The PDK used here is ASAP7 with modified .lib files: the timing, capacitance and power values were changed, while the .lef, .gds and wire RC files are unchanged. All results below are for the modified .lib, and differ from what the original PDK gives.

--- src/rtl/argmax_classifier.sv ---
// argmax_classifier: sequential argmax over a snapshot of the final layer's scores
// Ports: clk, rst (async active-high), start (level, acts on rising edge),
//   scores (signed per-class scores), busy (scan in progress),
//   result_valid (one-cycle pulse), class_idx / max_score (held winner).
// Optional macro ARGMAX_TOP2_EN adds second_idx (runner-up index) and
//   margin (max_score minus runner-up score, unsigned SCORE_BITS+1).
module argmax_classifier #(
    parameter int NUM_CLASSES = 10,
    parameter int SCORE_BITS  = 40,
    parameter int IDX_BITS    = 4
) (
    input  logic                         clk,
    input  logic                         rst,
    input  logic                         start,
    input  logic signed [SCORE_BITS-1:0] scores [0:NUM_CLASSES-1],
    output logic                         busy,
    output logic                         result_valid,
`ifdef ARGMAX_TOP2_EN
    output logic [IDX_BITS-1:0]          second_idx,
    output logic [SCORE_BITS:0]          margin,
`endif
    output logic [IDX_BITS-1:0]          class_idx,
    output logic signed [SCORE_BITS-1:0] max_score
);
    typedef enum logic [1:0] {IDLE, SCAN, DONE} state_t;
    localparam logic [IDX_BITS-1:0] LAST = IDX_BITS'(NUM_CLASSES - 1);
    state_t state, next_state;
    logic start_d, trig;
    logic signed [SCORE_BITS-1:0] snap [0:NUM_CLASSES-1];
    logic signed [SCORE_BITS-1:0] best_val;
    logic [IDX_BITS-1:0] best_idx, ptr;
`ifdef ARGMAX_TOP2_EN
    logic signed [SCORE_BITS-1:0] second_val;
    logic [IDX_BITS-1:0] second_ptr;
`endif
    assign trig = start & ~start_d;
    always_ff @(posedge clk or posedge rst) begin
        if (rst) state <= IDLE;
        else     state <= next_state;
    end
    always_comb begin
        next_state = state == IDLE ? (trig ? SCAN : IDLE) :
                     state == SCAN ? (ptr == LAST ? DONE : SCAN) : IDLE;
    end
    always_comb begin
        busy = state == SCAN;
    end
    always_ff @(posedge clk or posedge rst) begin
        if (rst) begin
            start_d      <= 1'b0;
            result_valid <= 1'b0;
            class_idx    <= '0;
            max_score    <= '0;
            best_val     <= '0;
            best_idx     <= '0;
            ptr          <= '0;
            for (int i = 0; i < NUM_CLASSES; i++) snap[i] <= '0;
`ifdef ARGMAX_TOP2_EN
            second_val   <= '0;
            second_ptr   <= '0;
            second_idx   <= '0;
            margin       <= '0;
`endif
        end else begin
            start_d      <= start;
            result_valid <= 1'b0;
            if (state == IDLE && trig) begin
                snap     <= scores;
                best_val <= scores[0];
                best_idx <= '0;
                ptr      <= IDX_BITS'(1);
`ifdef ARGMAX_TOP2_EN
                // Seeding the runner-up with element 1 lets the first compare
                // either keep it (not strictly greater than itself) or swap it.
                second_val <= scores[1];
                second_ptr <= IDX_BITS'(1);
`endif
            end else if (state == SCAN) begin
                if (snap[ptr] > best_val) begin
                    best_val <= snap[ptr];
                    best_idx <= ptr;
`ifdef ARGMAX_TOP2_EN
                    second_val <= best_val;
                    second_ptr <= best_idx;
                end else if (snap[ptr] > second_val) begin
                    second_val <= snap[ptr];
                    second_ptr <= ptr;
`endif
                end
                ptr <= ptr + IDX_BITS'(1);
            end else if (state == DONE) begin
                class_idx    <= best_idx;
                max_score    <= best_val;
                result_valid <= 1'b1;
`ifdef ARGMAX_TOP2_EN
                second_idx   <= second_ptr;
                // Sign-extend both so the difference cannot overflow.
                margin       <= {best_val[SCORE_BITS-1], best_val} - {second_val[SCORE_BITS-1], second_val};
`endif
            end
        end
    end
endmodule

--- config.mk ---
export PLATFORM = asap7
export DESIGN_NAME = argmax_classifier
export DESIGN_NICKNAME = d
export VERILOG_FILES = /design/src/rtl/argmax_classifier.sv
export SDC_FILE = /design/constraint.sdc
export NUM_CORES = 1
export LEC_CHECK = 0
export BUFFER_PORTS_ARGS = -buffer_cell BUFx2_ASAP7_75t_R
export CAP_MARGIN = 25
export CORE_AREA = 1.5 1.5 31.9 32.1
export CORNER = TC
export DETAILED_ROUTE_END_ITERATION = 16
export DIE_AREA = 0 0 33.4 33.6
export GPL_TIMING_DRIVEN = 1
export SETUP_SLACK_MARGIN = 15.0
export SYNTH_ARGS = -nofsm -noshare
export SYNTH_HDL_FRONTEND = slang
export SYNTH_SLANG_ARGS = --single-unit
export TC_NLDM_LIB_FILES = /design/modified/asap7sc7p5t_AO_RVT_TT_nldm_211120.lib /design/modified/asap7sc7p5t_INVBUF_RVT_TT_nldm_220122.lib /design/modified/asap7sc7p5t_OA_RVT_TT_nldm_211120.lib /design/modified/asap7sc7p5t_SIMPLE_RVT_TT_nldm_211120.lib /design/modified/asap7sc7p5t_SEQ_RVT_TT_nldm_220123.lib
export TNS_END_PERCENT = 50
--- constraint.sdc ---
# times in ps, capacitances in fF
create_clock -name clk -period 2190 [get_ports clk]
set_clock_uncertainty 5 [all_clocks]
set_input_delay 109.5 -clock clk [delete_from_list [all_inputs] [get_ports clk]]
set_output_delay 109.5 -clock clk [all_outputs]
set_load 1 [all_outputs]
--- asap7_excerpts/config.mk ---
# Some lines of asap7/config.mk
# The design's config.mk overrides what is set with ?=.
export DONT_USE_CELLS          = *x1p*_ASAP7* *xp*_ASAP7*
export DONT_USE_CELLS          += SDF* ICG*
export IO_PLACER_H             ?= M4
export IO_PLACER_V             ?= M5
export MIN_ROUTING_LAYER       ?= M2
export MIN_CLK_ROUTING_LAYER   ?= M4
export MAX_ROUTING_LAYER       ?= M7
--- asap7_excerpts/tech.lef ---
# Some lines of asap7/lef/asap7_tech_1x_201209.lef
LAYER M2
  TYPE ROUTING ;
  DIRECTION HORIZONTAL ;
  WIDTH 0.018 ;
  PITCH 0.045 0.036 ;
END M2
LAYER M3
  TYPE ROUTING ;
  DIRECTION VERTICAL ;
  PITCH 0.036 ;
  WIDTH 0.018 ;
END M3
LAYER M4
  TYPE ROUTING ;
  DIRECTION HORIZONTAL ;
  PITCH 0.048 ;
  WIDTH 0.024 ;
END M4
LAYER M5
  TYPE ROUTING ;
  DIRECTION VERTICAL ;
  PITCH 0.048 ;
  WIDTH 0.024 ;
END M5
LAYER M6
  TYPE ROUTING ;
  DIRECTION HORIZONTAL ;
  PITCH 0.064 ;
  WIDTH 0.032 ;
END M6
LAYER M7
  TYPE ROUTING ;
  DIRECTION VERTICAL ;
  PITCH 0.064 ;
  WIDTH 0.032 ;
  TYPE ROUTING ;
  DIRECTION VERTICAL ;
END M7
# Some lines of asap7/lef/asap7sc7p5t_28_R_1x_220121a.lef
SITE asap7sc7p5t
  CLASS CORE ;
  SIZE 0.054 BY 0.270 ;
END asap7sc7p5t
--- asap7_excerpts/setRC.tcl ---
# Some lines of asap7/setRC.tcl
# kohm/um and fF/um, for estimates until the routed wires are extracted.
set_layer_rc -layer M2 -resistance 4.62311E-02 -capacitance 1.84542E-01
set_layer_rc -layer M3 -resistance 3.63251E-02 -capacitance 1.53955E-01
set_layer_rc -layer M4 -resistance 2.03083E-02 -capacitance 1.89434E-01
set_layer_rc -layer M5 -resistance 1.93005E-02 -capacitance 1.71593E-01
set_layer_rc -layer M6 -resistance 1.18619E-02 -capacitance 1.76146E-01
set_layer_rc -layer M7 -resistance 1.25311E-02 -capacitance 1.47030E-01
set_wire_rc -signal -resistance 3.23151E-02 -capacitance 1.73323E-01
set_wire_rc -clock -resistance 5.13971E-02 -capacitance 1.44549E-01
--- asap7_excerpts/modified/cells.lib ---
/* modified .lib (not the original values) */
/* Excerpt of the modified library that the flow read. Cells: for some kinds of gate, the type with
   the most instances after synthesis. It also covers part of the worst setup path after layout.
   Some of that path's arcs have their delay table, with only the index points near the path's slews
   and loads. Of an arc's conditions, only those that set its delay on the path are kept. The other
   tables are samples, cut to their first index points. All files have the units and conditions of
   the first. Other cells, attributes and tables are omitted. */
/* /design/modified/asap7sc7p5t_AO_RVT_TT_nldm_211120.lib (modified) */
library (asap7sc7p5t_AO_RVT_TT_nldm_211120) {
  delay_model : table_lookup;
  capacitive_load_unit (1,ff);
  leakage_power_unit : "1pW";
  time_unit : "1ps";
  voltage_unit : "1V";
  nom_voltage : 0.7;
  lu_table_template (delay_template_7x7_x1) {
    variable_1 : input_net_transition;
    variable_2 : total_output_net_capacitance;
  }
  cell (AO21x1_ASAP7_75t_R) {
    area : 0.08748;
    leakage_power () {
      value : 169.866;
    }
    pin (Y) {
      direction : output;
      function : "(A1 * A2) + (B)";
    }
    pin (A1) {
      direction : input;
      capacitance : 0.572706;
    }
    pin (A2) {
      direction : input;
      capacitance : 0.587121;
    }
    pin (B) {
      direction : input;
      capacitance : 0.587859;
    }
  }
  cell (AO22x1_ASAP7_75t_R) {
    area : 0.13122;
    pin (Y) {
      direction : output;
      function : "(A1 * A2) + (B1 * B2)";
      timing () {
        related_pin : "B2";
        timing_sense : positive_unate;
        timing_type : combinational;
        when : "(!A1 * A2 * B1)";
        cell_rise (delay_template_7x7_x1) {
          index_1 ("20, 40");
          index_2 ("0.72, 1.44, 2.88");
          values ( \
            "45.9553, 52.5201, 64.0683", \
            "55.335, 62.0729, 73.7658" \
          );
        }
      }
    }
    pin (A1) {
      direction : input;
      capacitance : 0.384485;
    }
    pin (A2) {
      direction : input;
      capacitance : 0.420833;
    }
    pin (B1) {
      direction : input;
      capacitance : 0.40884;
    }
    pin (B2) {
      direction : input;
      capacitance : 0.436145;
    }
  }
  cell (AOI221x1_ASAP7_75t_R) {
    area : 0.20412;
    pin (Y) {
      direction : output;
      function : "(!A1 * !B1 * !C) + (!A1 * !B2 * !C) + (!A2 * !B1 * !C) + (!A2 * !B2 * !C)";
      timing () {
        related_pin : "B2";
        timing_sense : negative_unate;
        timing_type : combinational;
        when : "(A1 * !A2 * B1 * !C)";
        cell_rise (delay_template_7x7_x1) {
          index_1 ("40, 80");
          index_2 ("0.72, 1.44, 2.88");
          values ( \
            "39.0161, 48.1636, 64.39", \
            "48.6108, 60.2266, 79.8826" \
          );
        }
      }
    }
    pin (A1) {
      direction : input;
      capacitance : 0.908745;
    }
    pin (A2) {
      direction : input;
      capacitance : 0.860526;
    }
    pin (B1) {
      direction : input;
      capacitance : 0.908419;
    }
    pin (B2) {
      direction : input;
      capacitance : 0.866338;
    }
    pin (C) {
      direction : input;
      capacitance : 0.895332;
    }
  }
}
/* /design/modified/asap7sc7p5t_INVBUF_RVT_TT_nldm_220122.lib (modified) */
library (asap7sc7p5t_INVBUF_RVT_TT_nldm_211120) {
  lu_table_template (delay_template_7x7_x1) {
    variable_1 : input_net_transition;
    variable_2 : total_output_net_capacitance;
  }
  cell (BUFx2_ASAP7_75t_R) {
    area : 0.0729;
    leakage_power () {
      value : 130.969;
    }
    pin (Y) {
      direction : output;
      function : "A";
    }
    pin (A) {
      direction : input;
      capacitance : 0.390024;
    }
  }
  cell (BUFx6f_ASAP7_75t_R) {
    area : 0.1458;
    pin (Y) {
      direction : output;
      function : "A";
      timing () {
        related_pin : "A";
        timing_sense : positive_unate;
        timing_type : combinational;
        cell_rise (delay_template_7x7_x1) {
          index_1 ("40, 80");
          index_2 ("46.08, 92.16");
          values ( \
            "79.1044, 123.557", \
            "89.2358, 133.609" \
          );
        }
      }
    }
    pin (A) {
      direction : input;
      capacitance : 0.878095;
    }
  }
  cell (INVx1_ASAP7_75t_R) {
    area : 0.04374;
    leakage_power () {
      value : 69.576;
    }
    pin (Y) {
      direction : output;
      function : "!A";
      timing () {
        related_pin : "A";
        timing_sense : negative_unate;
        timing_type : combinational;
        cell_rise (delay_template_7x7_x1) {
          index_1 ("5, 10, 20");
          index_2 ("0.72, 1.44");
          values ( \
            "7.04529, 10.0381", \
            "8.87335, 11.8482", \
            "11.8251, 15.574" \
          );
        }
      }
    }
    pin (A) {
      direction : input;
      capacitance : 0.545537;
    }
  }
}
/* /design/modified/asap7sc7p5t_OA_RVT_TT_nldm_211120.lib (modified) */
library (asap7sc7p5t_OA_RVT_TT_nldm_211120) {
  lu_table_template (delay_template_7x7_x1) {
    variable_1 : input_net_transition;
    variable_2 : total_output_net_capacitance;
  }
  power_lut_template (power_template_7x7_x1) {
    variable_1 : input_transition_time;
    variable_2 : total_output_net_capacitance;
  }
  cell (OA21x2_ASAP7_75t_R) {
    area : 0.10206;
    leakage_power () {
      value : 144.036;
    }
    pin (Y) {
      direction : output;
      function : "(A1 * B) + (A2 * B)";
      timing () {
        related_pin : "A1";
        timing_sense : positive_unate;
        timing_type : combinational;
        cell_rise (delay_template_7x7_x1) {
          index_1 ("160, 320");
          index_2 ("1.44, 2.88");
          values ( \
            "92.0934, 99.5213", \
            "117.009, 125.374" \
          );
        }
      }
      internal_power () {
        related_pin : "B";
        when : "(!A1 * A2)";
        rise_power (power_template_7x7_x1) {
          index_1 ("5, 10, 20");
          index_2 ("1.44, 2.88, 5.76");
          values ( \
            "0.178497, 0.187123, 0.195875", \
            "0.174692, 0.183058, 0.192033", \
            "0.170392, 0.174264, 0.184012" \
          );
        }
      }
    }
    pin (A1) {
      direction : input;
      capacitance : 0.504762;
    }
    pin (A2) {
      direction : input;
      capacitance : 0.532251;
    }
    pin (B) {
      direction : input;
      capacitance : 0.521115;
    }
  }
}
/* /design/modified/asap7sc7p5t_SIMPLE_RVT_TT_nldm_211120.lib (modified) */
library (asap7sc7p5t_SIMPLE_RVT_TT_nldm_211120) {
  lu_table_template (delay_template_7x7_x1) {
    variable_1 : input_net_transition;
    variable_2 : total_output_net_capacitance;
  }
  power_lut_template (power_template_7x7_x1) {
    variable_1 : input_transition_time;
    variable_2 : total_output_net_capacitance;
  }
  cell (AND2x2_ASAP7_75t_R) {
    area : 0.08748;
    leakage_power () {
      value : 182.739;
    }
    pin (Y) {
      direction : output;
      function : "(A * B)";
      timing () {
        related_pin : "A";
        timing_sense : positive_unate;
        timing_type : combinational;
        cell_rise (delay_template_7x7_x1) {
          index_1 ("5, 10, 20");
          index_2 ("1.44, 2.88");
          values ( \
            "21.3875, 25.3314", \
            "22.7207, 26.6527", \
            "25.2616, 29.1868" \
          );
        }
      }
    }
    pin (A) {
      direction : input;
      capacitance : 0.483326;
    }
    pin (B) {
      direction : input;
      capacitance : 0.526322;
    }
  }
  cell (MAJx2_ASAP7_75t_R) {
    area : 0.13122;
    leakage_power () {
      value : 261.533;
    }
    pin (Y) {
      direction : output;
      function : "(A * B) + (A * C) + (B * C)";
      timing () {
        related_pin : "C";
        timing_sense : positive_unate;
        timing_type : combinational;
        when : "(!A * B)";
        cell_fall (delay_template_7x7_x1) {
          index_1 ("10, 20, 40");
          index_2 ("1.44, 2.88");
          values ( \
            "39.9311, 44.8735", \
            "43.9325, 48.8762", \
            "51.1823, 56.1103" \
          );
        }
      }
    }
    pin (A) {
      direction : input;
      capacitance : 0.436261;
    }
    pin (B) {
      direction : input;
      capacitance : 0.823228;
    }
    pin (C) {
      direction : input;
      capacitance : 0.700077;
    }
  }
  cell (NAND2x1_ASAP7_75t_R) {
    area : 0.08748;
    leakage_power () {
      value : 93.0602;
    }
    pin (Y) {
      direction : output;
      function : "(!A) + (!B)";
      timing () {
        related_pin : "A";
        timing_sense : negative_unate;
        timing_type : combinational;
        cell_rise (delay_template_7x7_x1) {
          index_1 ("5, 10");
          index_2 ("0.72, 1.44");
          values ( \
            "12.3487, 15.8761", \
            "14.3901, 18.0333" \
          );
        }
      }
      internal_power () {
        related_pin : "B";
        rise_power (power_template_7x7_x1) {
          index_1 ("5, 10");
          index_2 ("0.72, 1.44, 2.88");
          values ( \
            "0.126032, 0.131045, 0.135106", \
            "0.121074, 0.125002, 0.129545" \
          );
        }
      }
    }
    pin (A) {
      direction : input;
      capacitance : 1.0694;
    }
    pin (B) {
      direction : input;
      capacitance : 1.06956;
    }
  }
  cell (NOR2x1_ASAP7_75t_R) {
    area : 0.08748;
    leakage_power () {
      value : 113.247;
    }
    pin (Y) {
      direction : output;
      function : "(!A * !B)";
      timing () {
        related_pin : "A";
        timing_sense : negative_unate;
        timing_type : combinational;
        cell_rise (delay_template_7x7_x1) {
          index_1 ("5, 10, 20");
          index_2 ("0.72, 1.44, 2.88");
          values ( \
            "11.8701, 15.4584, 22.5274", \
            "13.7931, 17.4097, 24.5155", \
            "16.8464, 20.8708, 28.0146" \
          );
        }
      }
    }
    pin (A) {
      direction : input;
      capacitance : 0.931265;
    }
    pin (B) {
      direction : input;
      capacitance : 0.945977;
    }
  }
  cell (OR2x2_ASAP7_75t_R) {
    area : 0.08748;
    leakage_power () {
      value : 193.74;
    }
    pin (Y) {
      direction : output;
      function : "(A) + (B)";
    }
    pin (A) {
      direction : input;
      capacitance : 0.552322;
    }
    pin (B) {
      direction : input;
      capacitance : 0.567633;
    }
  }
  cell (OR3x1_ASAP7_75t_R) {
    area : 0.08748;
    pin (Y) {
      direction : output;
      function : "(A) + (B) + (C)";
      timing () {
        related_pin : "C";
        timing_sense : positive_unate;
        timing_type : combinational;
        cell_fall (delay_template_7x7_x1) {
          index_1 ("20, 40, 80");
          index_2 ("1.44, 2.88, 5.76");
          values ( \
            "45.5281, 53.2907, 66.7784", \
            "50.4057, 58.2219, 71.6717", \
            "57.5251, 65.6128, 79.2963" \
          );
        }
      }
    }
    pin (A) {
      direction : input;
      capacitance : 0.644745;
    }
    pin (B) {
      direction : input;
      capacitance : 0.602838;
    }
    pin (C) {
      direction : input;
      capacitance : 0.603149;
    }
  }
  cell (TIEHIx1_ASAP7_75t_R) {
    area : 0.04374;
    leakage_power () {
      value : 1.12235;
    }
    pin (H) {
      direction : output;
      function : "1";
    }
  }
  cell (XOR2x2_ASAP7_75t_R) {
    area : 0.16038;
    leakage_power () {
      value : 217.758;
    }
    pin (Y) {
      direction : output;
      function : "(A * !B) + (!A * B)";
      timing () {
        related_pin : "A";
        timing_sense : positive_unate;
        timing_type : combinational;
        when : "!B";
        cell_rise (delay_template_7x7_x1) {
          index_1 ("5, 10, 20");
          index_2 ("1.44, 2.88, 5.76");
          values ( \
            "37.4037, 43.7472, 54.6189", \
            "39.3624, 45.7016, 56.5731", \
            "42.9943, 49.3039, 60.1375" \
          );
        }
      }
    }
    pin (A) {
      direction : input;
      capacitance : 0.690628;
    }
    pin (B) {
      direction : input;
      capacitance : 0.729023;
    }
  }
}
/* /design/modified/asap7sc7p5t_SEQ_RVT_TT_nldm_220123.lib (modified) */
library (asap7sc7p5t_SEQ_RVT_TT_nldm_220123) {
  lu_table_template (delay_template_7x7) {
    variable_1 : input_net_transition;
    variable_2 : total_output_net_capacitance;
  }
  power_lut_template (passive_power_template_7x1) {
    variable_1 : input_transition_time;
  }
  cell (DFFASRHQNx1_ASAP7_75t_R) {
    area : 0.37908;
    leakage_power () {
      value : 233.73;
    }
    pin (QN) {
      direction : output;
      function : "IQN";
      timing () {
        related_pin : "CLK";
        timing_sense : non_unate;
        timing_type : rising_edge;
        cell_fall (delay_template_7x7) {
          index_1 ("10, 20");
          index_2 ("1.44, 2.88, 5.76");
          values ( \
            "76.6181, 88.2501, 105.439", \
            "80.9176, 92.5519, 109.744" \
          );
        }
      }
    }
    pin (CLK) {
      direction : input;
      capacitance : 0.50456;
      internal_power () {
        when : "(!D * !RESETN * !SETN * !QN)";
        rise_power (passive_power_template_7x1) {
          index_1 ("5, 10");
          values ( \
            "0.18424, 0.182235" \
          );
        }
      }
    }
    pin (D) {
      direction : input;
      capacitance : 0.61223;
    }
    pin (RESETN) {
      direction : input;
      capacitance : 0.806371;
    }
    pin (SETN) {
      direction : input;
      capacitance : 1.1766;
    }
    ff (IQN,IQNN) {
      clear : "!SETN";
      clocked_on : "CLK";
      next_state : "!D";
      preset : "!RESETN";
    }
  }
}
The following results are with the modified .lib, not the original.
# Word-level counts from Yosys, hierarchy flattened

Index checks and enable logic that the tools add are counted.

Add/subtract/negate cells: 1
$lt $le $gt $ge: 2
Equality and inequality tests: 3
Muxes and demuxes: 18
Bitwise operators: 5
Reductions and logical operators: 6

Operators by type and width:

| operator                                                        | count |
|---|---|
| 40-bit 2-to-1 mux                                               | 5 |
| 40-bit binary-select mux with 4-bit select                      | 1 |
| 40-bit greater-than comparator                                  | 1 |
| 4-bit 2-to-1 mux                                                | 5 |
| 2-bit 2-to-1 mux                                                | 3 |
| 5-bit greater-or-equal comparator, second input constant        | 1 |
| 4-bit inverter with 5-bit output                                | 1 |
| 4-bit by 1-bit adder with 4-bit output, second input constant   | 1 |
| 4-bit == test, second input constant                            | 1 |
| 1-bit 2-to-1 mux                                                | 4 |
| 2-bit nonzero test                                              | 2 |
| 1-bit inverter                                                  | 3 |
| 3-bit AND reduction                                             | 1 |
| 2-bit by 1-bit == test with 1-bit output, second input constant | 1 |
| 2-bit == test, second input constant                            | 1 |
| 2-bit logical NOT                                               | 1 |
| 2-bit AND reduction                                             | 1 |
| 1-bit bitwise AND                                               | 1 |
| 1-bit logical AND                                               | 1 |

Flip-flop bits (word level): 496
Input port bits: 403
Output and inout bits: 46
Logic and storage cells: 53

# Logic depth before layout (Yosys ltp)

Word-level depth: 8
Depth in mapped cells: 18
Mapped depth without buffers: 11

# Worst setup path after synthesis

OpenSTA, ideal clock, no wires.

Kind: register -> register
Start point: reg ptr[0]
End point: reg best_idx[3]
Setup time: 11.2 ps
Arrival time: 859.4 ps
Required time: 2173.8 ps
Setup slack: 1314.4 ps
Cell stages (with the launch flop): 17
Path buffers: 6
Period minus slack after synthesis: 875.6 ps
Cell sequence: DFFASRHQNx1 -> BUFx3 -> BUFx4f -> BUFx2 -> BUFx3 -> OA211x2 -> OR3x1 -> AO32x1 -> XOR2x2 -> AND4x1 -> AND4x1 -> AND4x1 -> AOI221x1 -> BUFx6f -> OR3x1 -> OA211x2 -> BUFx2

Word-level cells in the longest chain between the ends: 7

RTL lines:

| what                                                   | line | text |
|---|---|---|
| start: declaration                                     | 31   | `logic [IDX_BITS-1:0] best_idx, ptr;` |
| start signal: assignment                               | 90   | `ptr <= ptr + IDX_BITS'(1);` |
| 4-bit inverter with 5-bit output (not written as such) | 79   | `if (snap[ptr] > best_val) begin` |
| 40-bit binary-select mux with 4-bit select             | 79   |  |
| 40-bit 2-to-1 mux (not written as such) (2 in a row)   | 79   |  |
| 40-bit greater-than comparator                         | 79   |  |
| 2-bit nonzero test (no line)                           | n/a  |  |
| 2-bit AND reduction (no line)                          | n/a  |  |
| end signal: assignment                                 | 81   | `best_idx <= ptr;` |
| end: declaration                                       | 31   |  |

No other way between the ends. The select of a mux whose other input is x is not followed.
A chain may end at the register's enable or synchronous reset.

# Final worst setup path

Start point: reg ptr[0]
End point: reg best_val[22]

Word-level cells in the longest chain between the ends: 7
Elaborated cells between the ends (all ways): 10
Those cells by class: 1 x order compare; 6 x mux; 1 x bitwise; 2 x reduce/logical

RTL lines:

| what                                                                | line   | text |
|---|---|---|
| 4-bit inverter with 5-bit output (not written as such) *            | 79, 80 |  |
| 40-bit binary-select mux with 4-bit select *                        | 79, 80 |  |
| 40-bit 2-to-1 mux (not written as such) * (2 in a row)              | 79, 80 |  |
| 40-bit greater-than comparator or 40-bit 2-to-1 mux (tied branches) | 79     |  |
| 2-bit nonzero test (no line) or 40-bit 2-to-1 mux (tied branches)   | n/a    |  |
| 2-bit AND reduction (no line) or 40-bit 2-to-1 mux (tied branches)  | n/a    |  |
| end signal: assignment                                              | 69     | `best_val <= scores[0];` |
| end signal: assignment                                              | 80     | `best_val <= snap[ptr];` |
| end: declaration                                                    | 30     | `logic signed [SCORE_BITS-1:0] best_val;` |

Every way passes the cells marked *; elsewhere a longest branch is shown, timed or not. The select of a mux whose other input is x is not followed.

# Cells and area after synthesis, for the excerpt's cell types

Cells by type:

| cell type        | count | area of all instances (µm²) |
|---|---|---|
| DFFASRHQNx1      | 496   | 188.024 |
| OA21x2           | 473   | 48.274 |
| NAND2x1          | 411   | 35.954 |
| BUFx2            | 181   | 13.195 |
| INVx1            | 163   | 7.130 |
| AO21x1           | 149   | 13.035 |
| AND2x2           | 115   | 10.060 |
| OR2x2            | 113   | 9.885 |
| OR3x1            | 86    | 7.523 |
| AO22x1           | 59    | 7.742 |
| NOR2x1           | 45    | 3.937 |
| XOR2x2           | 21    | 3.368 |
| MAJx2            | 8     | 1.050 |
| AOI221x1         | 7     | 1.429 |
| BUFx6f           | 6     | 0.875 |
| TIEHIx1          | 1     | 0.044 |
| other types (23) | 276   | 33.738 |
| all cells        | 2610  | 385.262 |

# Slew, load and delay along the final worst setup path

Extracted parasitics: loads include the wires, and delays are computed at the effective capacitance, not at the whole load.

Kind: register -> register
Launch clock arrival: 132.4 ps

Arcs:

| cell type   | timing arc | edges        | input wire delay (ps) | input slew (ps) | fanout | load capacitance (fF) | arc delay (ps) |
|---|---|---|---|---|---|---|---|
| DFFASRHQNx1 | CLK -> QN  | rise -> fall | 0.0                   | 19.6            | 2      | 2.50                  | 89.2 |
| BUFx6f      | A -> Y     | fall -> fall | 0.1                   | 45.9            | 52     | 44.44                 | 61.4 |
| BUFx6f      | A -> Y     | fall -> fall | 7.7                   | 96.6            | 58     | 49.16                 | 83.2 |
| BUFx6f      | A -> Y     | fall -> fall | 11.4                  | 108.1           | 86     | 76.61                 | 85.4 |
| OA211x2     | C -> Y     | fall -> fall | 70.1                  | 257.0           | 1      | 0.80                  | 192.6 |
| OR3x1       | C -> Y     | fall -> fall | 0.1                   | 39.2            | 1      | 1.75                  | 51.8 |
| AO32x1      | A3 -> Y    | fall -> fall | 0.4                   | 26.6            | 3      | 2.35                  | 78.0 |
| OR2x2       | B -> Y     | fall -> fall | 0.2                   | 45.9            | 1      | 0.77                  | 43.1 |
| MAJx2       | C -> Y     | fall -> fall | 0.1                   | 13.6            | 1      | 0.67                  | 38.7 |
| AO21x1      | A2 -> Y    | fall -> fall | 0.1                   | 16.1            | 1      | 1.10                  | 43.4 |
| AO22x1      | B2 -> Y    | fall -> fall | 0.2                   | 22.6            | 2      | 2.45                  | 66.4 |
| AOI221x1    | B2 -> Y    | fall -> rise | 0.7                   | 42.5            | 1      | 0.97                  | 42.8 |
| BUFx6f      | A -> Y     | rise -> rise | 0.1                   | 49.7            | 69     | 62.32                 | 87.0 |
| OA21x2      | A1 -> Y    | rise -> rise | 19.0                  | 164.0           | 1      | 0.64                  | 88.6 |
| AO22x1      | B2 -> Y    | rise -> rise | 0.1                   | 26.9            | 1      | 0.70                  | 49.0 |

Arrival time: 1343.0 ps
Required time: 2287.1 ps
Setup slack: 944.1 ps

The following results are with the modified .lib, not the original.
==> metrics.cfg <==
[route]
vias = 28869
remaining_drc_errors = 0
first_iter_violations = 673
detail-route-antenna-nets = 0
vias_per_cell = 7.75
wirelength_um = 11600
wl_per_cell_um = 3.11
dr.pass1.iters = 4

[timing]
rsz0062_at_grt = false
post-route-period-util_pct = 56.9
fmax_ghz = 0.803
fin_setup_tns_ps = 0
worstMarginPinSlew_ps = 299
relSlewSlack_pct = 6.55
fin_crit_ps = 1246
hold_slack_ps = 11.2
hold_viol_final = 0
fin_ws_ps = 944
finalSetupViolCount = 0
maxSlewViolCount = 0

[critical_path]
rr_endpoint = best_val[22]
reg2regPathDepth = 14
path_max_fanout = 86
endpoint = best_val[22]
critPathRequiredTime_ps = 2287
startpoint_type = register
r2r_setup_slack_ps = 944
r2r-start = ptr[0]
startpoint = ptr[0]
crit_type = reg -> reg
end_kind = register
arrival_ps = 1343

[cts]
clock_latency_ps = 136
cts_resized = 0
cts_hold_buf = 4
cts-root-buf = BUFx8
clock-sinks = 496
clkTransAtPathRegs_ps = 20
cts_tree = built
postCtsSetupRepairBufs = 0
cts_buffers = 39
cts_buffer_depth = 3
ctsHtreeMaxLevel = 2

[logic_synthesis]
postSynthAreaPerCell_sq_um = 0.148
ys_warn_count = 1
syn_area_sq_um = 385
syn_inst = 2610
yosys_register_bits = 496
seq_area_frac_synth_pct = 48.8
ys.flop_type = DFFASRHQNx1
async_reset_ff_share_pct = 100
synth_cell_types = 39

[power]
p_comb_share_pct = 56.4
ir_drop_mv = 2.31
power_frac_clock_pct = 13.0
power_density_mw_per_mm2 = 3180
power_mw = 1.43
p_int_mw = 0.790
switching_share_pct = 44.8
p_leak_nw = 300
p_sw_mw = 0.642
p_seq_share_pct = 30.5

[outcome]
status = complete, no violations

[placement]
pre_cts_slack_ps = 1005
placed_cell_area_sq_um = 436
numPlacedInstances = 3651
hpwlAfterDp_um = 8560
place_congestion = 0.590
io_buffers = 448

[grt]
grt_pass1_vias = 25173
grt_max_degree = 101
grt_usage_pct = 12.0
grt_pass1_wl_um = 16400
grt-ovfl-total = 0

[layout]
n_fill_cell = 4841
syn_to_final_growth_pct = 17.0
final_util_pct = 49.1
final_cells = 3723
stdcell_area_sq_um = 451
drive_gt1_share_pct = 39.9
diodes = 0
nets = 3818

[die]
num_io_pins = 449
die_w_um = 33.4
chipHeight_um = 33.6
coreArea_sq_um = 918
die-area_sq_mm = 0.00112
initial_core_util_pct = 42.0
std_cell_rows = 112

[hold_path]
holdCritPathClass = in -> reg

[run]
cap_viol_max_count = 0

## power groups by stage
stage	Combinational [mW]	Sequential (mW)	Clock [mW]
global route	0.845	0.444	0.197
CTS	0.802	0.436	0.188
finish	0.808	0.437	0.187
detailed placement	0.799	0.440	0
floorplan	0.692	0.422	0
global placement	0.791	0.440	0
## routing by layer
layer	wire length [um]	GRT usage, %
M3	5180	22.3
M7	0	0
M5	520	3.15
M4	1510	4.67
M6	0	0
M2	4360	29.1
## worst min-delay path by stage
stage / from / endpoint / slack [ps] / depth (start not counted)
3_3_place_gp: snap[379] / snap[379] / 80 / 1
4_1_cts: scores[75] / snap[75] / 2 / 3
2_1_floorplan: snap[56] / snap[56] / 75 / 1
6_report: scores[56] / snap[56] / 11 / 3
3_5_place_dp: snap[56] / snap[56] / 81 / 1
5_1_grt: scores[229] / snap[229] / 2 / 2
## worst max-delay path: stages (launching register included)
cell and delay (ps):
DFFASRHQNx1 89, BUFx6f 61, BUFx6f 83, BUFx6f 85, OA211x2 193, OR3x1 52, AO32x1 78, OR2x2 43
MAJx2 39, AO21x1 43, AO22x1 66, AOI221x1 43, BUFx6f 87, OA21x2 89, AO22x1 49
## area by class of cell
cell class / count / area (sq um) / area share [%]
clock buffers: 41 / 12.4 / 2.76
clock inverters: 27 / 2.00 / 0.443
inverters: 164 / 7.26 / 1.61
multi-input cells: 1732 / 173 / 38.4
flip-flops and latches: 496 / 188 / 41.7
well taps: 281 / 8.19 / 1.82
tie cells: 496 / 21.7 / 4.81
repair buffers: 486 / 37.9 / 8.41
## cells in the mapped netlist, drive strengths merged (3+ instances only)
library cell	instances	share of area [%]
AO22	59	2.0
AOI21	10	0.30
NAND3	3	0.12
DFFASRHQN	496	49
NAND2	411	9.3
XNOR2	5	0.21
BUF	217	4.4
AOI221	7	0.37
NOR2	45	1.0
OA22	6	0.23
XOR2	22	0.92
AOI22	16	0.61
OR2	113	2.6
INV	164	1.9
AND4	11	0.29
OAI22	12	0.45
MAJ	8	0.27
OR3	86	2.0
AND2	115	2.6
AO221	26	0.98
OAI21	35	1.1
AO32	30	0.91
OA21	473	13
AND5	4	0.12
OA211	75	2.3
AND3	6	0.14
AO21	149	3.4
## cells by family (layout without fill, tap and decap cells)
| group | Yosys count | in the layout | share of synthesized area, % |
|---|---|---|---|
| DFF | 496 | 496 | 48.8 |
| and+or+nand+nor | 795 | 795 | 18.2 |
| buffers and inverters | 381 | 718 | 6.27 |
| AOI/OAI and AO/OA | 902 | 902 | 25.3 |
| xor gates and xnor gates | 27 | 27 | 1.13 |
| adders and majority gates | 8 | 8 | 0.272 |
| other | 1 | 496 | 0.0114 |
## layout by cell type (no fill, tap or decap), types with 11 or more instances in the layout
cell type	n
AND2x2	115
AND4x1	11
AO21x1	148
AO221x1	26
AO22x1	59
AO32x1	30
AOI22x1	16
BUFx16f	36
BUFx2	452
BUFx6f	34
DFFASRHQNx1	496
INVx1	166
NAND2x1	411
NOR2x1	45
OA211x2	75
OA21x2	473
OAI21x1	35
OAI22x1	12
OR2x2	113
OR3x1	86
TIEHIx1	496
XOR2x2	21
## flip-flops by register name, summed over array words and instances (netlist names)
signal        count
snap            400
best_val         40
max_score        40
best_idx          4
class_idx         4
ptr               4
state             2
result_valid      1
start_d           1
Power figures use the tool's default switching activity.
